File: src/rtl/i2c_target_pkg.sv
// Shared types and defaults for the I2C target: FSM state encoding and
// the default address / filter depth.
package i2c_target_pkg;

  typedef enum logic [2:0] {
    S_IDLE,
    S_ADDR,
    S_ADDR_ACK,
    S_WR_DATA,
    S_WR_ACK,
    S_RD_DATA,
    S_RD_ACK,
    S_IGNORE
  } state_e;

  localparam logic [6:0] C_ADDR_DEFAULT   = 7'h50;
  localparam int         C_FILTER_DEFAULT = 4;

endpackage

File: src/rtl/i2c_target_line_filter.sv
// One bus line: 2-flop synchronizer, stability filter (C_FILTER equal samples
// needed to flip the filtered level) and registered rise/fall strobes.
module i2c_line_filter #(
  parameter int C_FILTER = 4
) (
  input  logic I_clk_100Mhz,
  input  logic I_rst_n,
  input  logic line_i,
  output logic line_o,
  output logic rise_o,
  output logic fall_o
);

  logic [1:0] sync_q;
  logic [3:0] cnt_q, cnt_d;
  logic       filt_q, filt_d;
  logic       rise_q, rise_d;
  logic       fall_q, fall_d;

  always_comb begin
    cnt_d  = 4'd0;
    filt_d = filt_q;
    rise_d = 1'b0;
    fall_d = 1'b0;
    if (sync_q[1] != filt_q) begin
      if (cnt_q == 4'(C_FILTER - 1)) begin
        filt_d = sync_q[1];
        rise_d = sync_q[1];
        fall_d = ~sync_q[1];
      end else begin
        cnt_d = cnt_q + 4'd1;
      end
    end
  end

  // Idle bus level is high, so everything resets to 1 to avoid a spurious edge.
  always_ff @(posedge I_clk_100Mhz or negedge I_rst_n) begin
    if (!I_rst_n) begin
      sync_q <= 2'b11;
      cnt_q  <= 4'd0;
      filt_q <= 1'b1;
      rise_q <= 1'b0;
      fall_q <= 1'b0;
    end else begin
      sync_q <= {sync_q[0], line_i};
      cnt_q  <= cnt_d;
      filt_q <= filt_d;
      rise_q <= rise_d;
      fall_q <= fall_d;
    end
  end

  assign line_o = filt_q;
  assign rise_o = rise_q;
  assign fall_o = fall_q;

endmodule

File: src/rtl/i2c_target.sv
// I2C target: filtered SCL/SDA front end, START/STOP detection, 7-bit address
// match, write-byte delivery and read-byte fetch. SDA is driven open-drain only.
module i2c_target
  import i2c_target_pkg::*;
#(
  parameter logic [6:0] C_ADDR   = C_ADDR_DEFAULT,
  parameter int         C_FILTER = C_FILTER_DEFAULT
) (
  input  logic       I_clk_100Mhz,
  input  logic       I_rst_n,
  input  logic       I_SCL,
  input  logic       I_SDA,
  output logic       O_SDA_OE,
  output logic       O_START,
  output logic       O_STOP,
  output logic       O_BUSY,
  output logic [7:0] O_RX_DATA,
  output logic       O_RX_VALID,
  output logic       O_RD_REQ,
  input  logic [7:0] I_TX_DATA,
  output logic       O_RD_NACK
);

  logic scl_f, scl_rise, scl_fall;
  logic sda_f, sda_rise, sda_fall;

  i2c_line_filter #(.C_FILTER(C_FILTER)) u_scl_filt (
    .I_clk_100Mhz (I_clk_100Mhz),
    .I_rst_n      (I_rst_n),
    .line_i       (I_SCL),
    .line_o       (scl_f),
    .rise_o       (scl_rise),
    .fall_o       (scl_fall)
  );

  i2c_line_filter #(.C_FILTER(C_FILTER)) u_sda_filt (
    .I_clk_100Mhz (I_clk_100Mhz),
    .I_rst_n      (I_rst_n),
    .line_i       (I_SDA),
    .line_o       (sda_f),
    .rise_o       (sda_rise),
    .fall_o       (sda_fall)
  );

  state_e     state_q, state_d;
  logic [3:0] bitcnt_q, bitcnt_d;
  logic [6:0] shift_q, shift_d;
  logic [7:0] shift_nx;
  logic [7:0] rx_data_q, rx_data_d;
  logic [6:0] tx_q, tx_d;
  logic       oe_q, oe_d;
  logic       busy_q, busy_d;
  logic       rw_q, rw_d;
  logic       start_q, start_d;
  logic       stop_q, stop_d;
  logic       rxv_q, rxv_d;
  logic       rdreq_q, rdreq_d;
  logic       nack_q, nack_d;
  logic       start_det, stop_det;

  assign start_det = scl_f & sda_fall;
  assign stop_det  = scl_f & sda_rise;

  always_comb begin
    state_d   = state_q;
    bitcnt_d  = bitcnt_q;
    shift_d   = shift_q;
    rx_data_d = rx_data_q;
    tx_d      = tx_q;
    oe_d      = oe_q;
    busy_d    = busy_q;
    rw_d      = rw_q;
    start_d   = 1'b0;
    stop_d    = 1'b0;
    rxv_d     = 1'b0;
    rdreq_d   = 1'b0;
    nack_d    = 1'b0;
    shift_nx  = {shift_q, sda_f};

    if (stop_det) begin
      state_d = S_IDLE;
      oe_d    = 1'b0;
      busy_d  = 1'b0;
      stop_d  = 1'b1;
    end else if (start_det) begin
      state_d  = S_ADDR;
      oe_d     = 1'b0;
      busy_d   = 1'b0;
      bitcnt_d = 4'd0;
      start_d  = 1'b1;
    end else begin
      case (state_q)
        S_IDLE: ;
        S_ADDR: begin
          if (scl_rise) begin
            shift_d  = shift_nx[6:0];
            bitcnt_d = bitcnt_q + 4'd1;
            if (bitcnt_q == 4'd7) begin
              if (shift_nx[7:1] == C_ADDR) begin
                state_d = S_ADDR_ACK;
                busy_d  = 1'b1;
                rw_d    = shift_nx[0];
              end else begin
                state_d = S_IGNORE;
              end
            end
          end
        end
        // oe_q doubles as the "ACK bit already driven" flag in both ACK states.
        S_ADDR_ACK: begin
          if (scl_rise && rw_q) rdreq_d = 1'b1;
          if (scl_fall) begin
            if (!oe_q) begin
              oe_d = 1'b1;
            end else if (rw_q) begin
              state_d  = S_RD_DATA;
              tx_d     = I_TX_DATA[6:0];
              oe_d     = ~I_TX_DATA[7];
              bitcnt_d = 4'd1;
            end else begin
              state_d  = S_WR_DATA;
              oe_d     = 1'b0;
              bitcnt_d = 4'd0;
            end
          end
        end
        S_WR_DATA: begin
          if (scl_rise) begin
            shift_d  = shift_nx[6:0];
            bitcnt_d = bitcnt_q + 4'd1;
            if (bitcnt_q == 4'd7) begin
              rx_data_d = shift_nx;
              rxv_d     = 1'b1;
              state_d   = S_WR_ACK;
            end
          end
        end
        S_WR_ACK: begin
          if (scl_fall) begin
            if (!oe_q) begin
              oe_d = 1'b1;
            end else begin
              oe_d     = 1'b0;
              bitcnt_d = 4'd0;
              state_d  = S_WR_DATA;
            end
          end
        end
        // bitcnt counts bits already placed on SDA; 0 means load a fresh byte.
        S_RD_DATA: begin
          if (scl_fall) begin
            if (bitcnt_q == 4'd0) begin
              tx_d     = I_TX_DATA[6:0];
              oe_d     = ~I_TX_DATA[7];
              bitcnt_d = 4'd1;
            end else if (bitcnt_q == 4'd8) begin
              oe_d     = 1'b0;
              bitcnt_d = 4'd0;
              state_d  = S_RD_ACK;
            end else begin
              oe_d     = ~tx_q[6];
              tx_d     = {tx_q[5:0], 1'b0};
              bitcnt_d = bitcnt_q + 4'd1;
            end
          end
        end
        S_RD_ACK: begin
          if (scl_rise) begin
            if (!sda_f) begin
              rdreq_d  = 1'b1;
              bitcnt_d = 4'd0;
              state_d  = S_RD_DATA;
            end else begin
              nack_d  = 1'b1;
              state_d = S_IGNORE;
            end
          end
        end
        S_IGNORE: oe_d = 1'b0;
        default:  state_d = S_IDLE;
      endcase
    end
  end

  always_ff @(posedge I_clk_100Mhz or negedge I_rst_n) begin
    if (!I_rst_n) begin
      state_q   <= S_IDLE;
      bitcnt_q  <= 4'd0;
      shift_q   <= 7'd0;
      rx_data_q <= 8'h00;
      tx_q      <= 7'd0;
      oe_q      <= 1'b0;
      busy_q    <= 1'b0;
      rw_q      <= 1'b0;
      start_q   <= 1'b0;
      stop_q    <= 1'b0;
      rxv_q     <= 1'b0;
      rdreq_q   <= 1'b0;
      nack_q    <= 1'b0;
    end else begin
      state_q   <= state_d;
      bitcnt_q  <= bitcnt_d;
      shift_q   <= shift_d;
      rx_data_q <= rx_data_d;
      tx_q      <= tx_d;
      oe_q      <= oe_d;
      busy_q    <= busy_d;
      rw_q      <= rw_d;
      start_q   <= start_d;
      stop_q    <= stop_d;
      rxv_q     <= rxv_d;
      rdreq_q   <= rdreq_d;
      nack_q    <= nack_d;
    end
  end

  assign O_SDA_OE   = oe_q;
  assign O_START    = start_q;
  assign O_STOP     = stop_q;
  assign O_BUSY     = busy_q;
  assign O_RX_DATA  = rx_data_q;
  assign O_RX_VALID = rxv_q;
  assign O_RD_REQ   = rdreq_q;
  assign O_RD_NACK  = nack_q;

endmodule

File: config.mk
export PLATFORM = ihp-sg13g2
export DESIGN_NAME = i2c_target
export DESIGN_NICKNAME = d
export VERILOG_FILES = /design/src/rtl/i2c_target_pkg.sv /design/src/rtl/i2c_target_line_filter.sv /design/src/rtl/i2c_target.sv
export SDC_FILE = /design/constraint.sdc
export NUM_CORES = 1
export LEC_CHECK = 0
export BUFFER_PORTS_ARGS = -buffer_cell sg13g2_buf_2
export CORE_UTILIZATION = 40
export DETAILED_ROUTE_END_ITERATION = 16
export SYNTH_ARGS = -nofsm -noshare
export SYNTH_HDL_FRONTEND = slang
export SYNTH_HIERARCHICAL = 1
export SYNTH_SLANG_ARGS = --single-unit
File: constraint.sdc
create_clock -name I_clk_100Mhz -period 1.7 [get_ports I_clk_100Mhz]
set_clock_uncertainty 0.15 [all_clocks]
set_input_delay 0.255 -clock I_clk_100Mhz [delete_from_list [all_inputs] [get_ports I_clk_100Mhz]]
set_output_delay 0.255 -clock I_clk_100Mhz [all_outputs]
set_load 0.01 [all_outputs]
==> results of run 1 <==
## cell families after synthesis
family                    Yosys count
and+or+nand+nor                    89
AOI/OAI and AO/OA                  48
DFF                                55
xor gates and xnor gates            6
buffers and inverters              27
muxes                              32
## cell usage in the layout (no fill, tap or decap)
cell	Yosys	layout
dfrbpq_1	55	55
mux2_1	32	32
buf_2	2	29
nor2_1	24	24
a21oi_1	20	20
inv_1	18	19
o21ai_1	18	18
buf_1	2	17
nand2_1	13	13
nand3_1	10	10
nand2b_1	10	10
buf_4	3	9
nor3_1	6	6
and2_1	5	5
nand3b_1	5	5
xnor2_1	4	4
a22oi_1	3	3
a21oi_2	3	3
nand4_1	3	3
nor3_2	2	2
a21o_1	2	2
nor2b_1	2	2
nor4_1	2	2
a221oi_1	2	2
dlygate4sd3_1	0	2
nand2_2	2	2
or3_2	2	2
xor2_1	2	2
nor2_2	1	1
nor2b_2	1	1
inv_2	1	1
and3_1	1	1
## layer usage
layer   vias up  global-route usage  wire (um)
Metal1     1032                   -          -
Metal2      872              0.1310       4039
Metal3       46             0.07360       3059
Metal4        0            0.001304        185
Metal5        -                   0          0
## state kept, by name (all words and copies together), names as in the netlist, 2 cells and up
signal,cells
O_RX_DATA,8
state_q,3
bitcnt_q,4
shift_q,7
u_scl_filt/sync_q,2
u_scl_filt/cnt_q,4
tx_q,7
u_sda_filt/sync_q,2
u_sda_filt/cnt_q,4
## stage by stage
| stage | area, um2 | util |
|---|---|---|
| 5_1_grt | 5303 | 0.4579 |
| 3_3_place_gp | 5135 | 0.4433 |
| 2_1_floorplan | 4848 | - |
| 3_5_place_dp | 5135 | 0.4433 |
| 4_1_cts | 5303 | 0.4579 |
| 6_report | 5303 | 0.4579 |
## power by group
group	internal, W	switching, W
clock network	0.000197	0.000259
logic	0.000420	0.000524
registers	0.00203	0.000157
total	0.00265	0.000940
## final cells by class
cell class	count	area (um2)	area share
flip-flops and latches	55	2694	0.5080
inverters	19	105.2	0.01984
clock inverters	1	5.443	0.001026
repair buffers	48	419.1	0.07903
multi-input cells	175	1949	0.3674
clock buffers	9	130.6	0.02463
## worst reg2reg max path, delay by kind of cell, from the launching register on
kind          cells  stage delay (ns)
simple gates      4             0.55
buf+inv           2             0.29
mux               1             0.14
flops             1             0.26
## how the worst max path moves through the flow
stage | end | depth (start not counted) | startpoint
after global placement | O_RX_DATA[4]$_DFFE_PN0P_ | 7 | state_q[0]$_DFFE_PN0P_
after floorplan | tx_q[0]$_DFFE_PN0P_ | 6 | state_q[1]$_DFFE_PN0P_
after CTS | tx_q[2]$_DFFE_PN0P_ | 6 | state_q[2]$_DFFE_PN0P_
after detailed placement | tx_q[2]$_DFFE_PN0P_ | 6 | state_q[2]$_DFFE_PN0P_
after global routing | bitcnt_q[0]$_DFFE_PN0P_ | 7 | state_q[1]$_DFFE_PN0P_
final | O_RX_DATA[6]$_DFFE_PN0P_ | 7 | state_q[0]$_DFFE_PN0P_
## cell usage after synthesis (all sizes together)
cell type  number  area (um2)
a21o            2       25.40
nand3          10       90.72
nand2          15       116.1
and2            5       45.36
and3            1       12.70
a22oi           3       32.55
a21oi          23       225.0
o21ai          18       163.3
nand4           3       32.66
nor4            2       21.77
xnor2           4       58.06
xor2            2       29.03
nor3            8       87.09
nor2           25       185.1
dfrbpq         55        2694
nand2b         10       90.72
buf             8       99.79
mux2           32       580.6
nor2b           3       30.84
a221oi          2       29.03
inv            19       105.2
or3             2       29.03
nand3b          5       63.50
## timing repair
item                                   CTS  global route
hold buffers                             2             0
setup endpoints to repair                0             0
endpoints found under the hold margin    2             0
==> results.md, run 1 <==
- RSZ-0062 raised after global routing: no
- Die area: 21050 um2
- Pre-CTS setup slack: between 0.2 and 0.25 ns
- GRT overflow: 0
- Crit path launch type: register
- Min cycle time layout: 1.501 ns
- Boundary Pins: 27
- Tightest Hold Check Type: reg2reg
- CP Buf/Inv Count: 2
- Crit path DAT: 1.47 ns
- Fin nets: between 300 and 400
- Setup TNS: 0 ns
- Via/cell ratio: around 6.4
- Run status: finished clean
- Die width: around 150 um
- H-tree levels: 3
- Max capacitance violation total: 0
- Final Cycle Share: 0.8832
- HP Start: u_scl_filt/sync_q[0]$_DFF_PN1_
- XOR/XNOR Fraction of Synth Area: 0.01796
- GRT Total Usage: 0.04966
- Post-CTS Setup Bufs: 0
- Slew Viols, Final: 0
- Largest net degree at the start of global routing: 9
- CTS resizes: 0
- Worst skew pair latency: between 0.2 and 0.25 ns
- Pwr Total: ~0.0036 W
- Post-synth cell types: 32
- Initial cell density of the core: 0.4185
- CTS Sinks: 55
- Worst slew margin: 0.8642
- Starting DRT DRC Count: about 140
- CP Capture Type: register
- Setup Crit Path Kind: reg2reg
- VDD IR-drop max: around 14 mV
- Antenna violations before repair: 0
- Power density cells: 676.8 nW/um2
- Max incr delay on CP: 0.26 ns
- Reg2reg setup slack: between 0.15 and 0.2 ns
- Core outline area: approximately 12000 um2
- Crit path max fanout: 7
- Final-report hold violation count: 0
- Routed WL per cell: roughly 24 um
- Mapped Area: around 4800 um2
- Input/output buffers: 26
- Post-synthesis net count: 269
- Layout Cells excl Fill: about 310
- Critical path required time: about 1.7 ns
- Sequential area share after synthesis: 0.5558
- Simple-gate share of the synthesized area: 0.1662
- Post-Syn Instances: 257
- Clock slew at reported path FFs: roughly 0.050 ns
- DP HPWL: ~5500 um
- CTS buffer count: 9
- Hold WS: 0.05112 ns
- Hold Path Stages: 0
- Mux cell area share after synthesis: 0.1198
- Reg2reg path depth: 7
- TritonCTS clock tree: built
- Worst reg2reg path endpoint: O_RX_DATA[6]$_DFFE_PN0P_
- Setup ws final: between 0.15 and 0.2 ns
- Max-fanout violation count: 0
- Routability Congestion: ~0.46
- Pleak: approximately 420 nW
- Chip height: 145.1 um
- Root Driver: buf_4
- Compound-gate portion of the synthesized area: 0.09803
- Total Wirelength: around 7300 um
- Crit-path slowest cell: dfrbpq_1
- Hold path endpoint: u_scl_filt/sync_q[1]$_DFF_PN1_
- First-pass GRT wire length: 12020 um
- Max clock buf depth: 2
- Yosys reg bits: 55
- Final Setup Violations: 0
- Drt drc: 0
- Reg-to-Reg Start: state_q[0]$_DFFE_PN0P_
- Fill count: ~690
- Worst Max-Slew Pin Slew: 0.3405 ns
- YS warnings: 5
- Largest family of logic cells by synthesized area: simple AND/OR/NAND/NOR gates
- Vias: around 2000
- Antenna viol nets, final: 0
- Layout Area Growth over Synthesis: 9.394%
- Critical path cell sequence: inv_1, nor2_2, nand3_1, nor2b_2, nand2_1, buf_2, mux2_1
- Diode count: 0
- Syn Area/Cell: 18.86 um2
- Fmax achieved: around 670 MHz
- CP top delay family: simple AND/OR/NAND/NOR gates
- Share of layout cells above drive strength 1: 0.1629
- Row count: 28
- Placed Cells: between 200 and 300
- N_taps: 0
- Vias in the first global route: between 2000 and 2500
- Drt pass-1 iters: 4
Note: power is estimated with default switching activity, not from simulation.
==> inputs of run 2 (changes only) <==
clock period = 1.75 ns   (was 1.7 ns; I/O delays follow)
==> run 2 against run 1 <==
Core utilization hardly changed. Cell area is 0.10% higher. Worst hold slack worse by 0.0097 ns. Final cell count stayed put. Die area stayed put. Sequential power is 3% lower. First-iteration DRC count is 9.9% lower. Register-to-register slack hardly changed. Wire length is 4.1% higher. Highest routed layer is now Metal5.
==> results.md, run 2 (synthesized netlist as in run 1, its figures left out) <==
- Most common cell after layout, fill and taps aside: dfrbpq_1
- Layout Area Growth over Synthesis: 9.506%
- Starting DRT DRC Count: around 130
- DP HPWL: roughly 5600 um
- Worst slew margin: 0.8724
- CTS resizes: 0
- Crit path max fanout: 7
- Post-CTS Setup Bufs: 0
- WL Metal3: 3238 um
- Largest net degree at the start of global routing: 9
- Boundary Pins: 27
- WL Metal2: around 4100 um
- N_taps: 0
- Reg2reg path depth: 6
- Crit path launch type: register
- Final-report hold violation count: 0
- Min cycle time layout: around 1.5 ns
- First-pass GRT wire length: 12550 um
- Run status: finished clean
- Reg2reg setup slack: around 0.21 ns
- VDD IR-drop max: approximately 6.8 mV
- Critical path required time: ~1.7 ns
- Crit path DAT: approximately 1.5 ns
- Antenna viol nets, final: 0
- Tightest Hold Check Type: reg2reg
- Vias: 1933
- Largest register FFs: 8
- Slew Viols, Final: 0
- Metal4 WL: approximately 210 um
- CTS Sinks: 55
- Initial cell density of the core: 0.4185
- Fin nets: 320
- Core outline area: 11580 um2
- Drt pass-1 iters: 4
- GRT overflow: 0
- Max clock buf depth: 2
- Design Area, Final: between 5000 and 6000 um2
- Placement Cell Area: just over 5000 um2
- Routability Congestion: 0.4545
- Routed WL per cell: around 25 um
- Diode count: 0
- Worst Setup SP: state_q[0]$_DFFE_PN0P_
- CTS Hold Bufs: 2
- Clock slew at reported path FFs: ~0.05 ns
- Root Driver: buf_4
- Die width: approximately 150 um
- Drt drc: 0
- Pleak: around 420 nW
- Row count: 28
- CTS buffer count: 9
- Power density cells: 660.9 nW/um2
- Commonest cells after routing, fill and taps aside: 55 x dfrbpq_1, 32 x mux2_1, 28 x buf_2, 24 x nor2_1, 20 x a21oi_1
- Final Setup Violations: 0
- Worst skew pair latency: roughly 0.23 ns
- Vias in the first global route: between 2000 and 2500
- Chip height: 145.1 um
- TritonCTS clock tree: built
- Setup Crit Path Kind: reg2reg
- H-tree levels: 3
- Worst reg2reg path endpoint: tx_q[0]$_DFFE_PN0P_
- Antenna violations before repair: 0
- Fill count: 665
- Setup TNS: 0 ns
- CP endpoint: tx_q[0]$_DFFE_PN0P_
- Max-fanout violation count: 0
- Max capacitance violation total: 0
- Fmax achieved: 649.4 MHz
- GRT Total Usage: 0.05135
- CP Capture Type: register
- Share of layout cells above drive strength 1: 0.1629
- Final Cycle Share: 0.8799
- Via/cell ratio: roughly 6.3
- RSZ-0062 raised after global routing: no
- Total Wirelength: about 7600 um
- Die area: 21050 um2
- Worst Max-Slew Pin Slew: approximately 0.32 ns
- Reg-to-Reg Start: state_q[0]$_DFFE_PN0P_
- Input/output buffers: 26
-- run 2: per-layer routing --
metal / share of wire / global-route usage / vias to the layer above
Metal1: - / - / 1026
Metal2: 0.54 / 0.1302 / 861
Metal3: 0.43 / 0.07886 / 42
Metal4: 0.027 / 0.003042 / 4
Metal5: 0.0045 / 0 / -
-- run 2: how the worst min path moves through the flow --
stage | start | endpoint | slack, ns | depth (start not counted)
after CTS | u_scl_filt/sync_q[0]$_DFF_PN1_ | u_scl_filt/sync_q[1]$_DFF_PN1_ | 0.04 | 0
final | u_scl_filt/sync_q[0]$_DFF_PN1_ | u_scl_filt/sync_q[1]$_DFF_PN1_ | 0.04 | 0
after floorplan | u_scl_filt/sync_q[0]$_DFF_PN1_ | u_scl_filt/sync_q[1]$_DFF_PN1_ | 0.03 | 0
after detailed placement | u_scl_filt/sync_q[0]$_DFF_PN1_ | u_scl_filt/sync_q[1]$_DFF_PN1_ | 0.04 | 0
after global routing | u_scl_filt/sync_q[0]$_DFF_PN1_ | u_scl_filt/sync_q[1]$_DFF_PN1_ | 0.05 | 0
after global placement | u_scl_filt/sync_q[0]$_DFF_PN1_ | u_scl_filt/sync_q[1]$_DFF_PN1_ | 0.04 | 0
-- run 2: through the flow --
step	util	hold slack, ns	setup WS (ns)	total power, W	instances
detailed placement	0.4438	0.03688	0.2345	0.003064	295
floorplan	-	0.03358	0.4645	0.002852	257
finish	0.4583	0.04138	0.2102	0.003509	307
CTS	0.4583	0.04386	0.2154	0.003523	307
global route	0.4583	0.04733	0.09770	0.003710	307
global placement	0.4438	0.03585	0.2930	0.003057	295
-- run 2: worst max-delay path, cell delays in order, from the launching register on --
cell and delay, ns:
dfrbpq_1 0.22, buf_1 0.15, nand3b_1 0.20, a21oi_2 0.15
a21oi_2 0.05, nor3_2 0.27, mux2_1 0.23
-- run 2: area by class of cell --
cell class,instances,area (um2),share of cell area
timing repair buffer,48,424.6,0.07997
sequential,55,2694,0.5075
clock inverter,1,5.443,0.001025
multi-input combinational,175,1949,0.3671
inverter,19,105.2,0.01982
clock buffer,9,130.6,0.02461
-- run 2: report_power, final --
group	switching [W]	internal, W
combinational	0.000526	0.000410
sequential	0.000146	0.00197
clock	0.000262	0.000192
total	0.000934	0.00257
==> inputs of run 3 (changes only) <==
CAP_MARGIN = 20   (was unset)
RECOVER_POWER = 100   (was unset)
==> run 3 against run 2 <==
Total power decreased by 0.74%. Via count increased by 0.16%. Wire length decreased by 0.80%. Critical path type unchanged.
==> results.md, run 3 (synthesized netlist as in run 1, its figures left out) <==
- Crit path max fanout: 7
- Min cycle time layout: 1.547 ns
- Max capacitance violation total: 0
- Fmax achieved: roughly 650 MHz
- Worst slew margin: 0.8748
- Crit path launch type: register
- Final Cycle Share: 0.8843
- Antenna viol nets, final: 0
- Die area: 21050 um2
- Share of layout cells above drive strength 1: 0.08143
- GRT overflow: 0
- Drt pass-1 iters: 4
- Largest net degree at the start of global routing: 9
- VDD IR-drop max: 4.682 mV
- WL Metal2: a little over 4000 um
- H-tree levels: 3
- N_taps: 0
- Boundary Pins: 27
- Crit path DAT: 1.51 ns
- Worst Setup SP: state_q[0]$_DFFE_PN0P_
- Reg2reg path depth: 6
- Total Wirelength: between 7000 and 8000 um
- WL Metal3: approximately 3300 um
- Tightest Hold Check Type: reg2reg
- TritonCTS clock tree: built
- Int Pwr: 0.002567 W
- Antenna violations before repair: 0
- Clock slew at reported path FFs: 0.05 ns
- First-pass GRT wire length: ~13000 um
- CTS buffer count: 9
- Commonest cells after routing, fill and taps aside: 55 x dfrbpq_1, 36 x buf_1, 32 x mux2_1, 24 x nor2_1, 22 x a21oi_1
- Pre-CTS setup slack: ~0.23 ns
- Setup TNS: 0 ns
- Combinational share of power: 0.264
- Worst skew pair latency: 0.23 ns
- Post-CTS Setup Bufs: 0
- Reg-to-Reg Start: state_q[0]$_DFFE_PN0P_
- Diode count: 0
- Net Sw Frac: 0.2630
- Run status: finished clean
- Via/cell ratio: ~6.3
- Die width: ~150 um
- RSZ-0062 raised after global routing: no
- Pleak: between 400 and 500 nW
- Chip height: approximately 150 um
- Setup Crit Path Kind: reg2reg
- Max-fanout violation count: 0
- Max clock buf depth: 2
- CP endpoint: tx_q[0]$_DFFE_PN0P_
- Clk pwr share: 0.129
- Fin nets: 320
- Power density cells: roughly 660 nW/um2
- CP Capture Type: register
- Slew Viols, Final: 0
- Worst Max-Slew Pin Slew: around 0.31 ns
- Reg2reg setup slack: between 0.2 and 0.25 ns
- Core outline area: approximately 12000 um2
- Initial cell density of the core: 0.4185
- Root Driver: buf_4
- Metal4 WL: about 250 um
- Part of the power in registers: 0.607
- DP HPWL: roughly 5600 um
- Hold WS: between 0.04 and 0.05 ns
- Final-report hold violation count: 0
- Switching power: ~0.00092 W
- Most common cell after layout, fill and taps aside: dfrbpq_1
- Drt drc: 0
- CTS resizes: 0
- Layout Area Growth over Synthesis: 8.196%
- Starting DRT DRC Count: 135
- Input/output buffers: 26
- CTS Sinks: between 50 and 60
- Vias: between 1500 and 2000
- Setup ws final: just over 0.2 ns
- Critical path required time: around 1.7 ns
- Final Setup Violations: 0
- Routed WL per cell: approximately 24 um
- Largest register FFs: 8
- Vias in the first global route: approximately 2100
- Routability Congestion: 0.4545
- GRT Total Usage: 0.05135
- Worst reg2reg path endpoint: tx_q[0]$_DFFE_PN0P_
- Row count: 28
[run 3: layer usage]
metal	GRT usage	vias up	part of all wire
Metal1	-	1027	-
Metal2	0.1302	858	0.53
Metal3	0.07886	51	0.43
Metal4	0.003042	0	0.033
Metal5	0	-	0
[run 3: layout make-up]
type | instances | area (um2)
Timing Repair Buffer | 48 | 384.7
Sequential cell | 55 | 2694
Multi-Input combinational cell | 175 | 1927
Inverter | 19 | 103.4
Fill cell | 674 | 6338
Clock inverter | 1 | 5.443
Clock buffer | 9 | 130.6
[run 3: worst min path at each step]
stage / start / cells after the start / to
2_1_floorplan: u_scl_filt/sync_q[0]$_DFF_PN1_ / 0 / u_scl_filt/sync_q[1]$_DFF_PN1_
3_3_place_gp: u_scl_filt/sync_q[0]$_DFF_PN1_ / 0 / u_scl_filt/sync_q[1]$_DFF_PN1_
3_5_place_dp: u_scl_filt/sync_q[0]$_DFF_PN1_ / 0 / u_scl_filt/sync_q[1]$_DFF_PN1_
4_1_cts: u_scl_filt/sync_q[0]$_DFF_PN1_ / 0 / u_scl_filt/sync_q[1]$_DFF_PN1_
5_1_grt: u_scl_filt/sync_q[0]$_DFF_PN1_ / 0 / u_scl_filt/sync_q[1]$_DFF_PN1_
6_report: u_scl_filt/sync_q[0]$_DFF_PN1_ / 0 / u_scl_filt/sync_q[1]$_DFF_PN1_
[run 3: power groups by stage]
stage	Clock, W	Sequential, W	Combinational, W
floorplan	0	0.00210	0.000749
global placement	0	0.00214	0.000919
detailed placement	0	0.00214	0.000922
CTS	0.000476	0.00212	0.000930
global route	0.000516	0.00213	0.00104
finish	0.000451	0.00211	0.000919
[run 3: critical path, cell delays in order (launching register included)]
cell	delay, ns
dfrbpq_1	0.22
buf_1	0.15
nand3b_1	0.20
a21oi_2	0.15
a21oi_1	0.07
nor3_2	0.27
mux2_1	0.23
[run 3: through the flow]
step	utilization	total power, W	cells	area, um2
6_report	0.4529	0.003483	307	5245
4_1_cts	0.4583	0.003523	307	5309
5_1_grt	0.4529	0.003690	307	5245
3_5_place_dp	0.4438	0.003064	295	5140
2_1_floorplan	-	0.002852	257	4848
3_3_place_gp	0.4438	0.003057	295	5140
[run 3: repair_timing]
| action | in CTS | in global routing |
|---|---|---|
| hold buffers | 2 | 0 |
| endpoints found under the hold margin | 2 | 0 |
| setup endpoints to repair | 0 | 0 |
